===== config.mk =====
export PLATFORM = asap7
export DESIGN_NAME = odev_uart_tx
export DESIGN_NICKNAME = d
export VERILOG_FILES = /design/src/rtl/odev_uart_tx.sv
export SDC_FILE = /design/constraint.sdc
export NUM_CORES = 1
export LEC_CHECK = 0
export BUFFER_PORTS_ARGS = -buffer_cell BUFx2_ASAP7_75t_R
export CAP_MARGIN = 10
export CELL_PAD_IN_SITES_DETAIL_PLACEMENT = 0
export CELL_PAD_IN_SITES_GLOBAL_PLACEMENT = 1
export CORE_MARGIN = 1
export CORE_UTILIZATION = 55
export CORNER = WC
export CTS_BUF_LIST = BUFx8_ASAP7_75t_R
export CTS_CLUSTER_SIZE = 10
export DETAILED_ROUTE_END_ITERATION = 16
export PLACE_DENSITY = 0.95
export SLEW_MARGIN = 20
export SYNTH_ARGS = -nofsm -noshare
export SYNTH_HDL_FRONTEND = slang
export SYNTH_SLANG_ARGS = --single-unit

===== constraint.sdc =====
# times in ps, capacitances in fF
create_clock -name clk -period 1690 [get_ports clk]
set_input_delay 84.5 -clock clk [delete_from_list [all_inputs] [get_ports clk]]
set_output_delay 84.5 -clock clk [all_outputs]
set_load 1 [all_outputs]

===== src/rtl/odev_uart_tx.sv =====
// odev_uart_tx: CPU output-device UART transmitter.
// Stores from the CPU are queued in a small circular FIFO and shifted out
// as 8N1 frames on txd. A registered status byte reports full/empty/active
// and the occupancy count for software polling.
module odev_uart_tx #(
  parameter int CLKS_PER_BIT = 16,  // >= 2
  parameter int FIFO_DEPTH   = 4    // 2, 4, 8 or 16
) (
  input  logic       clk,
  input  logic       rst_bar,
  input  logic       wr_bar,
  input  logic [7:0] din,
  output logic [7:0] status,
  output logic       txd,
  output logic       busy,
  output logic       ovf
);

  localparam int PTR_W  = $clog2(FIFO_DEPTH);
  localparam int CNT_W  = PTR_W + 1;
  localparam int BAUD_W = $clog2(CLKS_PER_BIT);

  localparam logic [BAUD_W-1:0] BAUD_LAST = BAUD_W'(CLKS_PER_BIT - 1);
  localparam logic [CNT_W-1:0]  CNT_FULL  = CNT_W'(FIFO_DEPTH);

  typedef enum logic [1:0] {
    S_IDLE  = 2'd0,
    S_START = 2'd1,
    S_DATA  = 2'd2,
    S_STOP  = 2'd3
  } state_e;

  state_e              state_q, state_d;
  logic [BAUD_W-1:0]   baud_q, baud_d;
  logic [2:0]          bit_q, bit_d;
  logic [7:0]          shift_q, shift_d;
  logic [7:0]          mem_q [FIFO_DEPTH];
  logic [7:0]          mem_d [FIFO_DEPTH];
  logic [PTR_W-1:0]    head_q, head_d;
  logic [PTR_W-1:0]    tail_q, tail_d;
  logic [CNT_W-1:0]    count_q, count_d;
  logic                ovf_q, ovf_d;
  logic                busy_q, busy_d;
  logic [7:0]          status_q, status_d;

  logic full, empty, wr_acc, baud_last, pop;

  // Fullness is judged on the pre-edge count, so a write into a full FIFO
  // is dropped even if a pop happens on the same edge.
  assign full      = (count_q == CNT_FULL);
  assign empty     = (count_q == '0);
  assign wr_acc    = !wr_bar && !full;
  assign baud_last = (baud_q == BAUD_LAST);

  // State register plus FIFO and output registers; reset flushes everything.
  always_ff @(posedge clk or negedge rst_bar) begin
    if (!rst_bar) begin
      state_q  <= S_IDLE;
      baud_q   <= '0;
      bit_q    <= '0;
      shift_q  <= '0;
      mem_q    <= '{default: '0};
      head_q   <= '0;
      tail_q   <= '0;
      count_q  <= '0;
      ovf_q    <= 1'b0;
      busy_q   <= 1'b0;
      status_q <= 8'h40;
    end else begin
      state_q  <= state_d;
      baud_q   <= baud_d;
      bit_q    <= bit_d;
      shift_q  <= shift_d;
      mem_q    <= mem_d;
      head_q   <= head_d;
      tail_q   <= tail_d;
      count_q  <= count_d;
      ovf_q    <= ovf_d;
      busy_q   <= busy_d;
      status_q <= status_d;
    end
  end

  // Next-state logic for the frame sequencer. Pops use the pre-edge empty
  // flag, so a byte written this edge cannot be popped until the next one.
  always_comb begin
    state_d = state_q;
    baud_d  = baud_q;
    bit_d   = bit_q;
    shift_d = shift_q;
    pop     = 1'b0;
    case (state_q)
      S_IDLE: begin
        if (!empty) begin
          pop     = 1'b1;
          shift_d = mem_q[head_q];
          baud_d  = '0;
          bit_d   = '0;
          state_d = S_START;
        end
      end
      S_START: begin
        if (baud_last) begin
          baud_d  = '0;
          state_d = S_DATA;
        end else begin
          baud_d = baud_q + BAUD_W'(1);
        end
      end
      S_DATA: begin
        if (baud_last) begin
          baud_d = '0;
          if (bit_q == 3'd7) begin
            state_d = S_STOP;
          end else begin
            bit_d   = bit_q + 3'd1;
            shift_d = {1'b0, shift_q[7:1]};
          end
        end else begin
          baud_d = baud_q + BAUD_W'(1);
        end
      end
      S_STOP: begin
        if (baud_last) begin
          baud_d = '0;
          if (!empty) begin
            // Chain straight into the next frame with no idle bit.
            pop     = 1'b1;
            shift_d = mem_q[head_q];
            bit_d   = '0;
            state_d = S_START;
          end else begin
            state_d = S_IDLE;
          end
        end else begin
          baud_d = baud_q + BAUD_W'(1);
        end
      end
      default: state_d = S_IDLE;
    endcase
  end

  // FIFO pointers, occupancy, sticky overflow and the registered poll word.
  always_comb begin
    mem_d  = mem_q;
    tail_d = tail_q;
    head_d = head_q;
    ovf_d  = ovf_q;
    if (!wr_bar) begin
      if (!full) begin
        mem_d[tail_q] = din;
        tail_d        = tail_q + PTR_W'(1);
      end else begin
        ovf_d = 1'b1;
      end
    end
    if (pop) head_d = head_q + PTR_W'(1);
    count_d  = count_q + CNT_W'(wr_acc) - CNT_W'(pop);
    busy_d   = (state_d != S_IDLE) || (count_d != '0);
    status_d = {(count_d == CNT_FULL), (count_d == '0), (state_d != S_IDLE),
                5'(count_d)};
  end

  // Line driver: only START and DATA pull the line away from mark.
  always_comb begin
    txd = 1'b1;
    case (state_q)
      S_START: txd = 1'b0;
      S_DATA:  txd = shift_q[0];
      default: txd = 1'b1;
    endcase
  end

  assign status = status_q;
  assign busy   = busy_q;
  assign ovf    = ovf_q;

endmodule


==> metrics.txt, run 1 <==
status finished clean; post_cts resized 0; register area 23.1 um2; WL/cell around 1.5 um; Synth Warn # 1; clock sink total 61; Syn Area/Cell 0.148 um2; Die ar. between 100 and 150 um2; Initial DRT Pass Iterations 3; CTS Root Cell BUFx8; Post-synth top flop DFFASRHQNx1; CTS clk-pin slew, worst paths 20 ps; slowest cell on the critical path DFFASRHQNx1; ant diodes 0; Multi-input gate area 19.7 um2; Max Freq 1540 MHz; Filler Cell Count around 430; clock tree buffer depth 2; area share of the largest cell type after synthesis 49.8%; Slew @ Worst Pin 234 ps; worst path bufs/invs 1; initial drt markers 50; global-route usage over all layers under 10%; MaxCap Viol Count 0; register area share after synthesis 49.8%; Final Critical Period 649 ps; Placement Setup Slack 1046 ps; final setup violation count 0; Post-synth ARST share 100%; critical path class reg2reg; CP top delay family simple AND/OR/NAND/NOR gates; vias in the first global route 2707; worst clock skew approximately 3.6 ps; largest net degree at the start of global routing 35; CP endpoint kind flop; post-detailed-route count of antenna-violating nets 0; Synth cell types 35; GPL Wtd Cong 0.522; worst-path fanout max 7; Min-Delay Path Class in2async; first-pass GRT wire length 1240 um; crit path cell chain OR4x1 -> AOI211x1 -> XNOR2x2 -> NOR2x1 -> FAx1 -> INVx1 -> NOR3x1 -> NAND2x1; share of layout cells above drive strength 1 24.6%; final hold vios 0; Area contributors post-synth DFFASRHQNx1 (50%), NAND2x1 (8.7%), OA21x2 (5.1%); Die H 11.2 um; Residual DRC 0; Worst Setup SP baud_q[0]; routed via count roughly 2900; CTS tree built; hpwl dp 483 um; Setup TNS Final 0 ps; row cnt 33; #FFs+latches synth 61; Worst path max stage delay 125 ps; # IOs 22; Worst EP arrival 690 ps; final worst slack 1041 ps; synth-to-layout area growth 14.0%; Die W 11.2 um; mapped cell area around 46 um2; Via-to-Cell Ratio between 6 and 7; grt ovf 0; Slew Viols, Final 0; CTS buffer count 9; Crit path required time 1731 ps; initial core utilization 57.1%; peak supply drop 0.000957 V; worst rel slew slack 27.0%; Worst-Skew Late Latency ~73 ps; Crit Reg-Reg Startpoint baud_q[0]; Core ar. 81.3 um2; hold_buf cts 0; WL final just over 700 um; input/output buffers 19; unrepaired setup endpoints after global routing no; Net count, final about 400; cells after synthesis 313; leakage dissipation approximately 440 nW; CTS HTree Levels 3; Power Dens Cells 3510 nW/um2; CP Launch Type flop; Setup Buffers After CTS 0; Final Util between 60 and 70%; period utilisation layout 38.4%; Synth area leader DFFASRHQNx1
kinds of logic (layout without fill, tap and decap cells):
kind of cell,Yosys count,after routing,share of synthesized area (%)
and+or+nand+nor,97,97,18.8
AOI/OAI and AO/OA,86,86,20.0
DFF,61,61,49.8
buffers and inverters,57,73,7.57
xor gates and xnor gates,9,9,3.14
other,2,63,0.188
adders and majority gates,1,1,0.440
worst reg2reg max path: stages (launching register included):
cell,delay [ps]
DFFASRHQNx1,125
OR4x1,102
AOI211x1,80
XNOR2x2,87
NOR2x1,24
FAx1,108
INVx1,45
NOR3x1,29
NAND2x1,20
power by group:
group / switching (mW) / internal, mW / total (mW) / leakage [nW]
Sequential: 0.0151 / 0.0564 / 0.0717 / 155
Combinational: 0.0397 / 0.0450 / 0.0849 / 249
Clock: 0.0115 / 0.0176 / 0.0292 / 38.4
Total: 0.0663 / 0.119 / 0.186 / 443
state kept, by name, summed over array words and instances, names as in the netlist:
| signal | flops |
|---|---|
| baud_q | 4 |
| bit_q | 3 |
| busy | 1 |
| count_q | 2 |
| head_q | 2 |
| mem_q | 32 |
| ovf | 1 |
| shift_q | 8 |
| state_q | 2 |
| status | 4 |
| tail_q | 2 |
layout make-up:
cell class / count / share of cell area, %
clock buffer: 11 / 3.64
clock inverter: 5 / 0.441
inverter: 34 / 2.84
multi-input combinational: 193 / 37.2
sequential: 61 / 43.7
tap: 66 / 3.64
tie: 63 / 5.21
timing repair buffer: 23 / 3.36
worst paths after layout:
check	to	slack, ps	cells after the start
worst max-delay path	busy	1041	8
worst min-delay path	status[7]	28	1
worst max register to register	busy	1041	8
worst min register to register	ovf	83	1
max in group asynchronous	tail_q[1]	1478	2
min in group clk	ovf	48	3
routing by layer:
metal  share of wire (%)  routed length (um)  track usage (%)  up-vias
M1                     -                   -                -     1101
M7                     0                   0                0        -
M3                    50                 352             15.2      172
M6                     0                   0                0        0
M5                   2.7                  19             2.26        0
M4                    11                  75             2.60       23
M2                    36                 257             17.6     1586
Yosys cell counts, types with 2 or more instances:
| library cell | instances |
|---|---|
| AND3x1 | 3 |
| XOR2x2 | 2 |
| AND2x2 | 7 |
| AO21x1 | 20 |
| BUFx2 | 17 |
| AOI21x1 | 15 |
| OR3x1 | 14 |
| NOR2x1 | 19 |
| AND3x2 | 2 |
| INVx1 | 33 |
| BUFx6f | 2 |
| XNOR2x2 | 6 |
| AOI211x1 | 2 |
| OA21x2 | 23 |
| NAND2x1 | 46 |
| DFFASRHQNx1 | 61 |
| OAI21x1 | 7 |
| OR4x2 | 2 |
| OA211x2 | 16 |
placed cells by master (no fill, tap or decap):
| cell type | synthesis | routed |
|---|---|---|
| OA211x2 | 16 | 16 |
| AND2x2 | 7 | 7 |
| NOR3x1 | 1 | 1 |
| AOI211x1 | 2 | 2 |
| XNOR2x2 | 6 | 6 |
| AOI21x1 | 15 | 15 |
| INVx1 | 33 | 37 |
| AO221x2 | 1 | 1 |
| AND3x1 | 3 | 3 |
| OA21x2 | 23 | 23 |
| INVx2 | 1 | 2 |
| NOR2x1 | 19 | 19 |
| AO21x1 | 20 | 20 |
| DFFASRHQNx1 | 61 | 61 |
| AND3x2 | 2 | 2 |
| NAND2x1 | 46 | 46 |
| OR5x1 | 1 | 1 |
| OR4x2 | 2 | 2 |
| TIEHIx1 | 1 | 61 |
| AO32x1 | 1 | 1 |
| OAI21x1 | 7 | 7 |
| BUFx2 | 17 | 20 |
| BUFx4f | 0 | 2 |
| BUFx8 | 1 | 11 |
| FAx1 | 1 | 1 |
| XOR2x2 | 2 | 2 |
| OR3x1 | 14 | 14 |
| BUFx3 | 1 | 1 |
| XNOR2x1 | 1 | 1 |
| OR5x2 | 1 | 1 |
| OR4x1 | 1 | 1 |
| OAI22x1 | 1 | 1 |
| TIELOx1 | 1 | 2 |
through the flow:
stage | hold WS (ps) | power, mW | instance area (um2) | cells
global placement | 81.6 | 0.155 | 50.5 | 438
detailed placement | 82.3 | 0.157 | 50.8 | 440
finish | 27.6 | 0.186 | 52.9 | 456
floorplan | 41.7 | 0.150 | 49.1 | 374
global route | 29.2 | 0.194 | 52.9 | 456
CTS | 28.5 | 0.186 | 52.9 | 456
No activity file was read; power rests on OpenSTA's default activity.
==> run 2, diff against run 1 <==
--- a/config.mk
+++ b/config.mk
@@ -10,12 +10,12 @@
 export CELL_PAD_IN_SITES_DETAIL_PLACEMENT = 0
 export CELL_PAD_IN_SITES_GLOBAL_PLACEMENT = 1
 export CORE_MARGIN = 1
-export CORE_UTILIZATION = 55
+export CORE_UTILIZATION = 51
 export CORNER = WC
 export CTS_BUF_LIST = BUFx8_ASAP7_75t_R
 export CTS_CLUSTER_SIZE = 10
 export DETAILED_ROUTE_END_ITERATION = 16
-export PLACE_DENSITY = 0.95
+export PLACE_DENSITY = 0.92
 export SLEW_MARGIN = 20
 export SYNTH_ARGS = -nofsm -noshare
 export SYNTH_HDL_FRONTEND = slang
==> constraint.sdc (replaced) <==
# times in ps, capacitances in fF
create_clock -name clk -period 599 [get_ports clk]
set_input_delay 29.95 -clock clk [delete_from_list [all_inputs] [get_ports clk]]
set_output_delay 29.95 -clock clk [all_outputs]
set_load 1 [all_outputs]
==> run 2 against run 1 <==
Compared with the run above:
- die area up 6.4%
- critical endpoint unchanged
- critical path type unchanged
- sequential power rose to 2.8 times the previous value
- critical path depth unchanged
- register-to-register slack worse by 990 ps
- worst setup slack worse by 990 ps
- via count up 1.8%
- clock power rose to 2.9 times the previous value
- first-iteration DRC count up 20%
==> metrics.txt, run 2 (synthesis results as in run 1) <==
CTS buffer count 9 (unchanged); final worst slack 50.0 ps (-991 ps); Placement Setup Slack 63.5 ps (-983 ps); Pint 0.339 mW (+180%); Worst Setup SP baud_q[3]; most frequent cells in the layout DFFASRHQNx1 (61), TIEHIx1 (61), NAND2x1 (46); sw frac 36.4% (+0.74 points); Core ar. 89.8 um2 (+10%); initial core utilization 51.7% (-5.4 points); Slew @ Worst Pin 233 ps (-0.926 ps); Sequential Power Share 37.4% (-1.2 points); clock tree buffer depth 2 (unchanged); Power Dens Cells 9780 nW/um2 (+180%); Die W 11.5 um (+3.2%); period utilisation layout 91.7% (+53 points); Final Critical Period 549 ps (-100 ps); largest net degree at the start of global routing 42 (+20%); final setup violation count 0 (unchanged); share of layout cells above drive strength 1 29.1% (+4.5 points); WL final 728 um (+3.3%); Crit Reg-Reg Startpoint baud_q[3]; CTS HTree Levels 3 (unchanged); Worst EP arrival 591 ps (-99 ps); vias in the first global route 2661 (-1.7%); final hold vios 0 (unchanged); M4 routed WL 62 um (-17%); CTS tree built; CTS clk-pin slew, worst paths 22 ps (+2 ps); Min-Delay Path Class in2async; global-route usage over all layers 7.09% (-0.57 points); critical path class reg2reg; unrepaired setup endpoints after global routing no; clock group share of total power 15.8% (about the same); Die ar. 133 um2 (+6.4%); Setup TNS Final 0 ps (unchanged); GPL Wtd Cong 0.501 (-4.0%); crit path cell chain OR4x1 -> AOI211x1 -> XNOR2x2 -> NOR2x1 -> FAx1 -> INVx1 -> NOR3x1 -> NAND2x1; first-pass GRT wire length 1230 um (-0.24%); post-detailed-route count of antenna-violating nets 0 (unchanged); row cnt 35 (+6.1%); post_cts resized 0 (unchanged); # IOs 22 (unchanged); synth-to-layout area growth 17.4%; peak supply drop 0.00249 V (+160%); clock sink total 61 (unchanged); Residual DRC 0 (unchanged); hpwl dp 501 um (+3.7%); top flop regs mem_q: 32 flops, shift_q: 8 flops; Crit path required time 641 ps (-1090 ps); WL M2 290 um (+13%); Worst path max stage delay 110 ps (-14 ps); status finished clean; grt ovf 0 (unchanged); Slew Viols, Final 0 (unchanged); initial drt markers 60 (+20%); WL/cell 1.52 um (-1.7%); Net count, final 416 (+4.8%); Max Freq 1820 MHz (+18%); CTS Root Cell BUFx8; Top reg by flops mem_q; worst rel slew slack 27.3% (+0.29 points); net switching power 0.194 mW (+190%); Die H 11.5 um (+3.2%); leakage dissipation 465 nW (+5.0%); slowest cell on the critical path FAx1; routed via count 2935 (+1.8%); Gate power share 46.8% (+1.1 points); M3 wire len 349 um (-0.85%); Via-to-Cell Ratio 6.13 (-3.1%); Initial DRT Pass Iterations 4 (+1); max reg flops 32 (unchanged); worst-path fanout max 4 (-3); Filler Cell Count 480 (+11%); CP Launch Type flop; input/output buffers 19 (unchanged); Worst-Skew Late Latency 74 ps (about the same); ant diodes 0 (unchanged); MaxCap Viol Count 0 (unchanged); worst clock skew 3.78 ps (+0.214 ps); CP endpoint kind flop
run 2: changes by cell type in the layout (fill, tap and decap cells not counted), sizes merged:
cell	change
BUF	+18
INV	+1
run 2: final timing paths:
kind,endpoint,slack (ps),depth (start not counted)
max,busy,50,8
min,shift_q[4],9,2
max reg2reg,busy,50,8
min reg2reg,ovf,82,1
max in group asynchronous,mem_q[13],420,3
min in group clk,ovf,14,4
run 2: final cells by class:
cell class                      count  area [um2]  share of cell area [%]
Timing Repair Buffer               42        3.18                    5.83
Clock buffer                       10        1.75                    3.21
Tie cell                           63        2.76                    5.06
Inverter                           34        1.50                    2.76
Tap cell                           70        2.04                    3.75
Clock inverter                      6       0.452                   0.829
Sequential cell                    61        23.1                    42.4
Multi-Input combinational cell    193        19.7                    36.1
run 2: through the flow:
step	hold slack (ps)	cells	instance area, um2	utilization (%)	power, mW
after CTS	12.1	479	54.5	60.7	0.534
after global placement	70.8	451	51.3	57.2	0.444
after global routing	16.1	479	54.5	60.7	0.554
final	8.59	479	54.5	60.7	0.533
after floorplan	-12.9	374	49.1	-	0.422
after detailed placement	71.4	453	51.6	57.4	0.449
run 2: routing by layer:
metal  vias up  track usage (%)  share of wire (%)
M7           -                0                  0
M2        1639             17.1                 40
M5           0             2.94                3.6
M4          25             1.79                8.5
M1        1139                -                  -
M3         132             13.2                 48
M6           0                0                  0
run 2: timing repair:
item                                    CTS  global route
hold buffers                             10             0
endpoints found under the hold margin    72             0
setup buffers                             0             0
endpoints found under the setup margin    0             0
run 2: power by group through the flow:
stage,sequential [mW],clock [mW],combinational (mW)
after floorplan,0.195,0,0.227
after global placement,0.201,0,0.243
after detailed placement,0.201,0,0.248
after CTS,0.200,0.0847,0.250
after global routing,0.203,0.0877,0.264
final,0.199,0.0842,0.250
run 2: critical path, delay by kind of cell, from the launching register on:
kind	cells	cell delay, ps
AOI/OAI and AO/OA	1	34
xor gates and xnor gates	1	69
adders and majority gates	1	110
buffers and inverters	1	48
DFF	1	110
and+or+nand+nor	4	145
==> run 3, diff against run 2 <==
--- a/config.mk
+++ b/config.mk
@@ -15,7 +15,7 @@
 export CTS_BUF_LIST = BUFx8_ASAP7_75t_R
 export CTS_CLUSTER_SIZE = 10
 export DETAILED_ROUTE_END_ITERATION = 16
-export PLACE_DENSITY = 0.92
+export PLACE_DENSITY_LB_ADDON = 0.1
 export SLEW_MARGIN = 20
 export SYNTH_ARGS = -nofsm -noshare
 export SYNTH_HDL_FRONTEND = slang
==> run 3 against run 2 <==
Compared with the run above:
- via count is 1.2% higher
- largest cell class unchanged
- power is 0.44% higher
- count of clock-buffer cells in the layout is 1 higher
- combinational power is 2% higher
- maximum frequency is 0.98% lower
- non-clock buffer count stayed put
- critical path type unchanged
==> metrics.txt, run 3 (synthesis results as in run 1) <==
final hold vios 0 (unchanged); initial drt markers 41 (-32%); unrepaired setup endpoints after global routing no; Final Critical Period 554 ps (+5.46 ps); MaxCap Viol Count 0 (unchanged); peak supply drop 0.00285 V (+14%); Final Hold Slack 7.73 ps (-0.863 ps); CP endpoint kind flop; Slew Viols, Final 0 (unchanged); Initial DRT Pass Iterations 3 (-1); routed via count 2971 (+1.2%); Worst-Skew Late Latency 74 ps (about the same); critical path class reg2reg; Crit path required time 642 ps (about the same); leakage dissipation 466 nW (+0.28%); Via-to-Cell Ratio 6.20 (+1.2%); worst rel slew slack 28.2% (+0.91 points); initial core utilization 51.7% (unchanged); global-route usage over all layers 7.46% (+0.38 points); WL/cell 1.58 um (+3.8%); Filler Cell Count 520 (+8.3%); Min-Delay Path Class in2async; period utilisation layout 92.6% (+0.91 points); clock tree buffer depth 2 (unchanged); worst-path fanout max 4 (unchanged); worst clock skew 4.55 ps (+0.770 ps); CTS clk-pin slew, worst paths 22 ps (about the same); post-detailed-route count of antenna-violating nets 0 (unchanged); post_cts resized 0 (unchanged); status finished clean; first-pass GRT wire length 1300 um (+5.0%); input/output buffers 19 (unchanged); Residual DRC 0 (unchanged); CTS buffer count 9 (unchanged); ant diodes 0 (unchanged); CTS HTree Levels 3 (unchanged); Die H 11.5 um (unchanged); hpwl dp 514 um (+2.6%); Worst EP arrival 598 ps (+6 ps); WL final 756 um (+3.8%); Top reg by flops mem_q; # IOs 22 (unchanged); slowest cell on the critical path FAx1; Die ar. 133 um2 (unchanged); max reg flops 32 (unchanged); top flop regs mem_q: 32 flops, shift_q: 8 flops; Worst path max stage delay 117 ps (+7 ps); largest net degree at the start of global routing 39 (-7.1%); share of layout cells above drive strength 1 28.9% (-0.24 points); Crit Reg-Reg Startpoint baud_q[3]; DP Cell Count 453 (unchanged); grt ovf 0 (unchanged); most frequent cells in the layout DFFASRHQNx1 (61), TIEHIx1 (61), NAND2x1 (46); GPL Wtd Cong 0.531 (+6.0%); CTS Root Cell BUFx8; synth-to-layout area growth 17.5% (about the same); Slew @ Worst Pin 230 ps (-2.91 ps); register area 23.1 um2 (unchanged); CTS tree built; crit path cell chain OR4x1 -> AOI211x1 -> XNOR2x2 -> NOR2x1 -> FAx1 -> INVx1 -> NOR3x1 -> NAND2x1; clock sink total 61 (unchanged); Setup TNS Final 0 ps (unchanged); Power Dens Cells 9820 nW/um2 (+0.36%); final setup violation count 0 (unchanged); row cnt 35 (unchanged); Core ar. 89.8 um2 (unchanged); Die W 11.5 um (unchanged); post-route insts no fill 479 (unchanged); Multi-input gate area 19.7 um2 (unchanged); vias in the first global route 2770 (+4.1%); Net count, final 416 (unchanged); Worst Setup SP baud_q[3]; CP Launch Type flop; Max Freq 1800 MHz (-0.98%)
==> run 3: final cells by class <==
type / instances / share of cell area (%)
Sequential cell: 61 / 42.4
Multi-Input combinational cell: 193 / 36.1
Timing Repair Buffer: 42 / 5.85
Tie cell: 63 / 5.05
Tap cell: 70 / 3.74
Clock buffer: 11 / 3.53
Inverter: 34 / 2.75
Clock inverter: 5 / 0.561
==> run 3: critical path: cells and delay by family, from the launching register on <==
kind | cells | cell delay (ps)
simple gates | 4 | 145
fa+ha+maj | 1 | 117
flops | 1 | 110
xor+xnor | 1 | 69
buf+inv | 1 | 47
compound gates | 1 | 35
==> run 3: path summary, 6_finish.rpt <==
kind | to | slack, ps | cells after the start
setup / recovery | busy | 45 | 8
hold / removal | busy | 8 | 2
setup reg to reg | busy | 45 | 8
hold reg to reg | ovf | 82 | 1
max in group asynchronous | mem_q[31] | 420 | 3
min in group clk | ovf | 14 | 4
==> run 3: where the power goes <==
part	total (mW)	switching, mW	internal, mW
combinational	0.254	0.121	0.133
sequential	0.197	0.0373	0.159
clock	0.0851	0.0346	0.0504
==> run 3: timing repair <==
item                                   CTS  global route
endpoints found under the hold margin   69             0
setup endpoints to repair                0             0
setup buffers                            0             0
hold buffers                            10             0
==> run 3: routing by layer <==
metal | track usage [%] | vias to the layer above | wire length [um]
M7 | 0 | - | 0
M6 | 0 | 0 | 0
M5 | 2.82 | 0 | 25
M4 | 1.82 | 25 | 69
M3 | 13.7 | 141 | 356
M2 | 18.5 | 1666 | 304
M1 | - | 1139 | -
==> run 3: per-stage QoR <==
step / util [%] / total power, mW / area (um2) / setup slack, ps
after floorplan: - / 0.422 / 49.1 / 15.2
after CTS: 60.7 / 0.538 / 54.5 / 47.5
after global routing: 60.7 / 0.559 / 54.5 / 20.6
final: 60.7 / 0.536 / 54.5 / 44.5
after detailed placement: 57.4 / 0.451 / 51.6 / 55.8
after global placement: 57.1 / 0.447 / 51.3 / 65.9
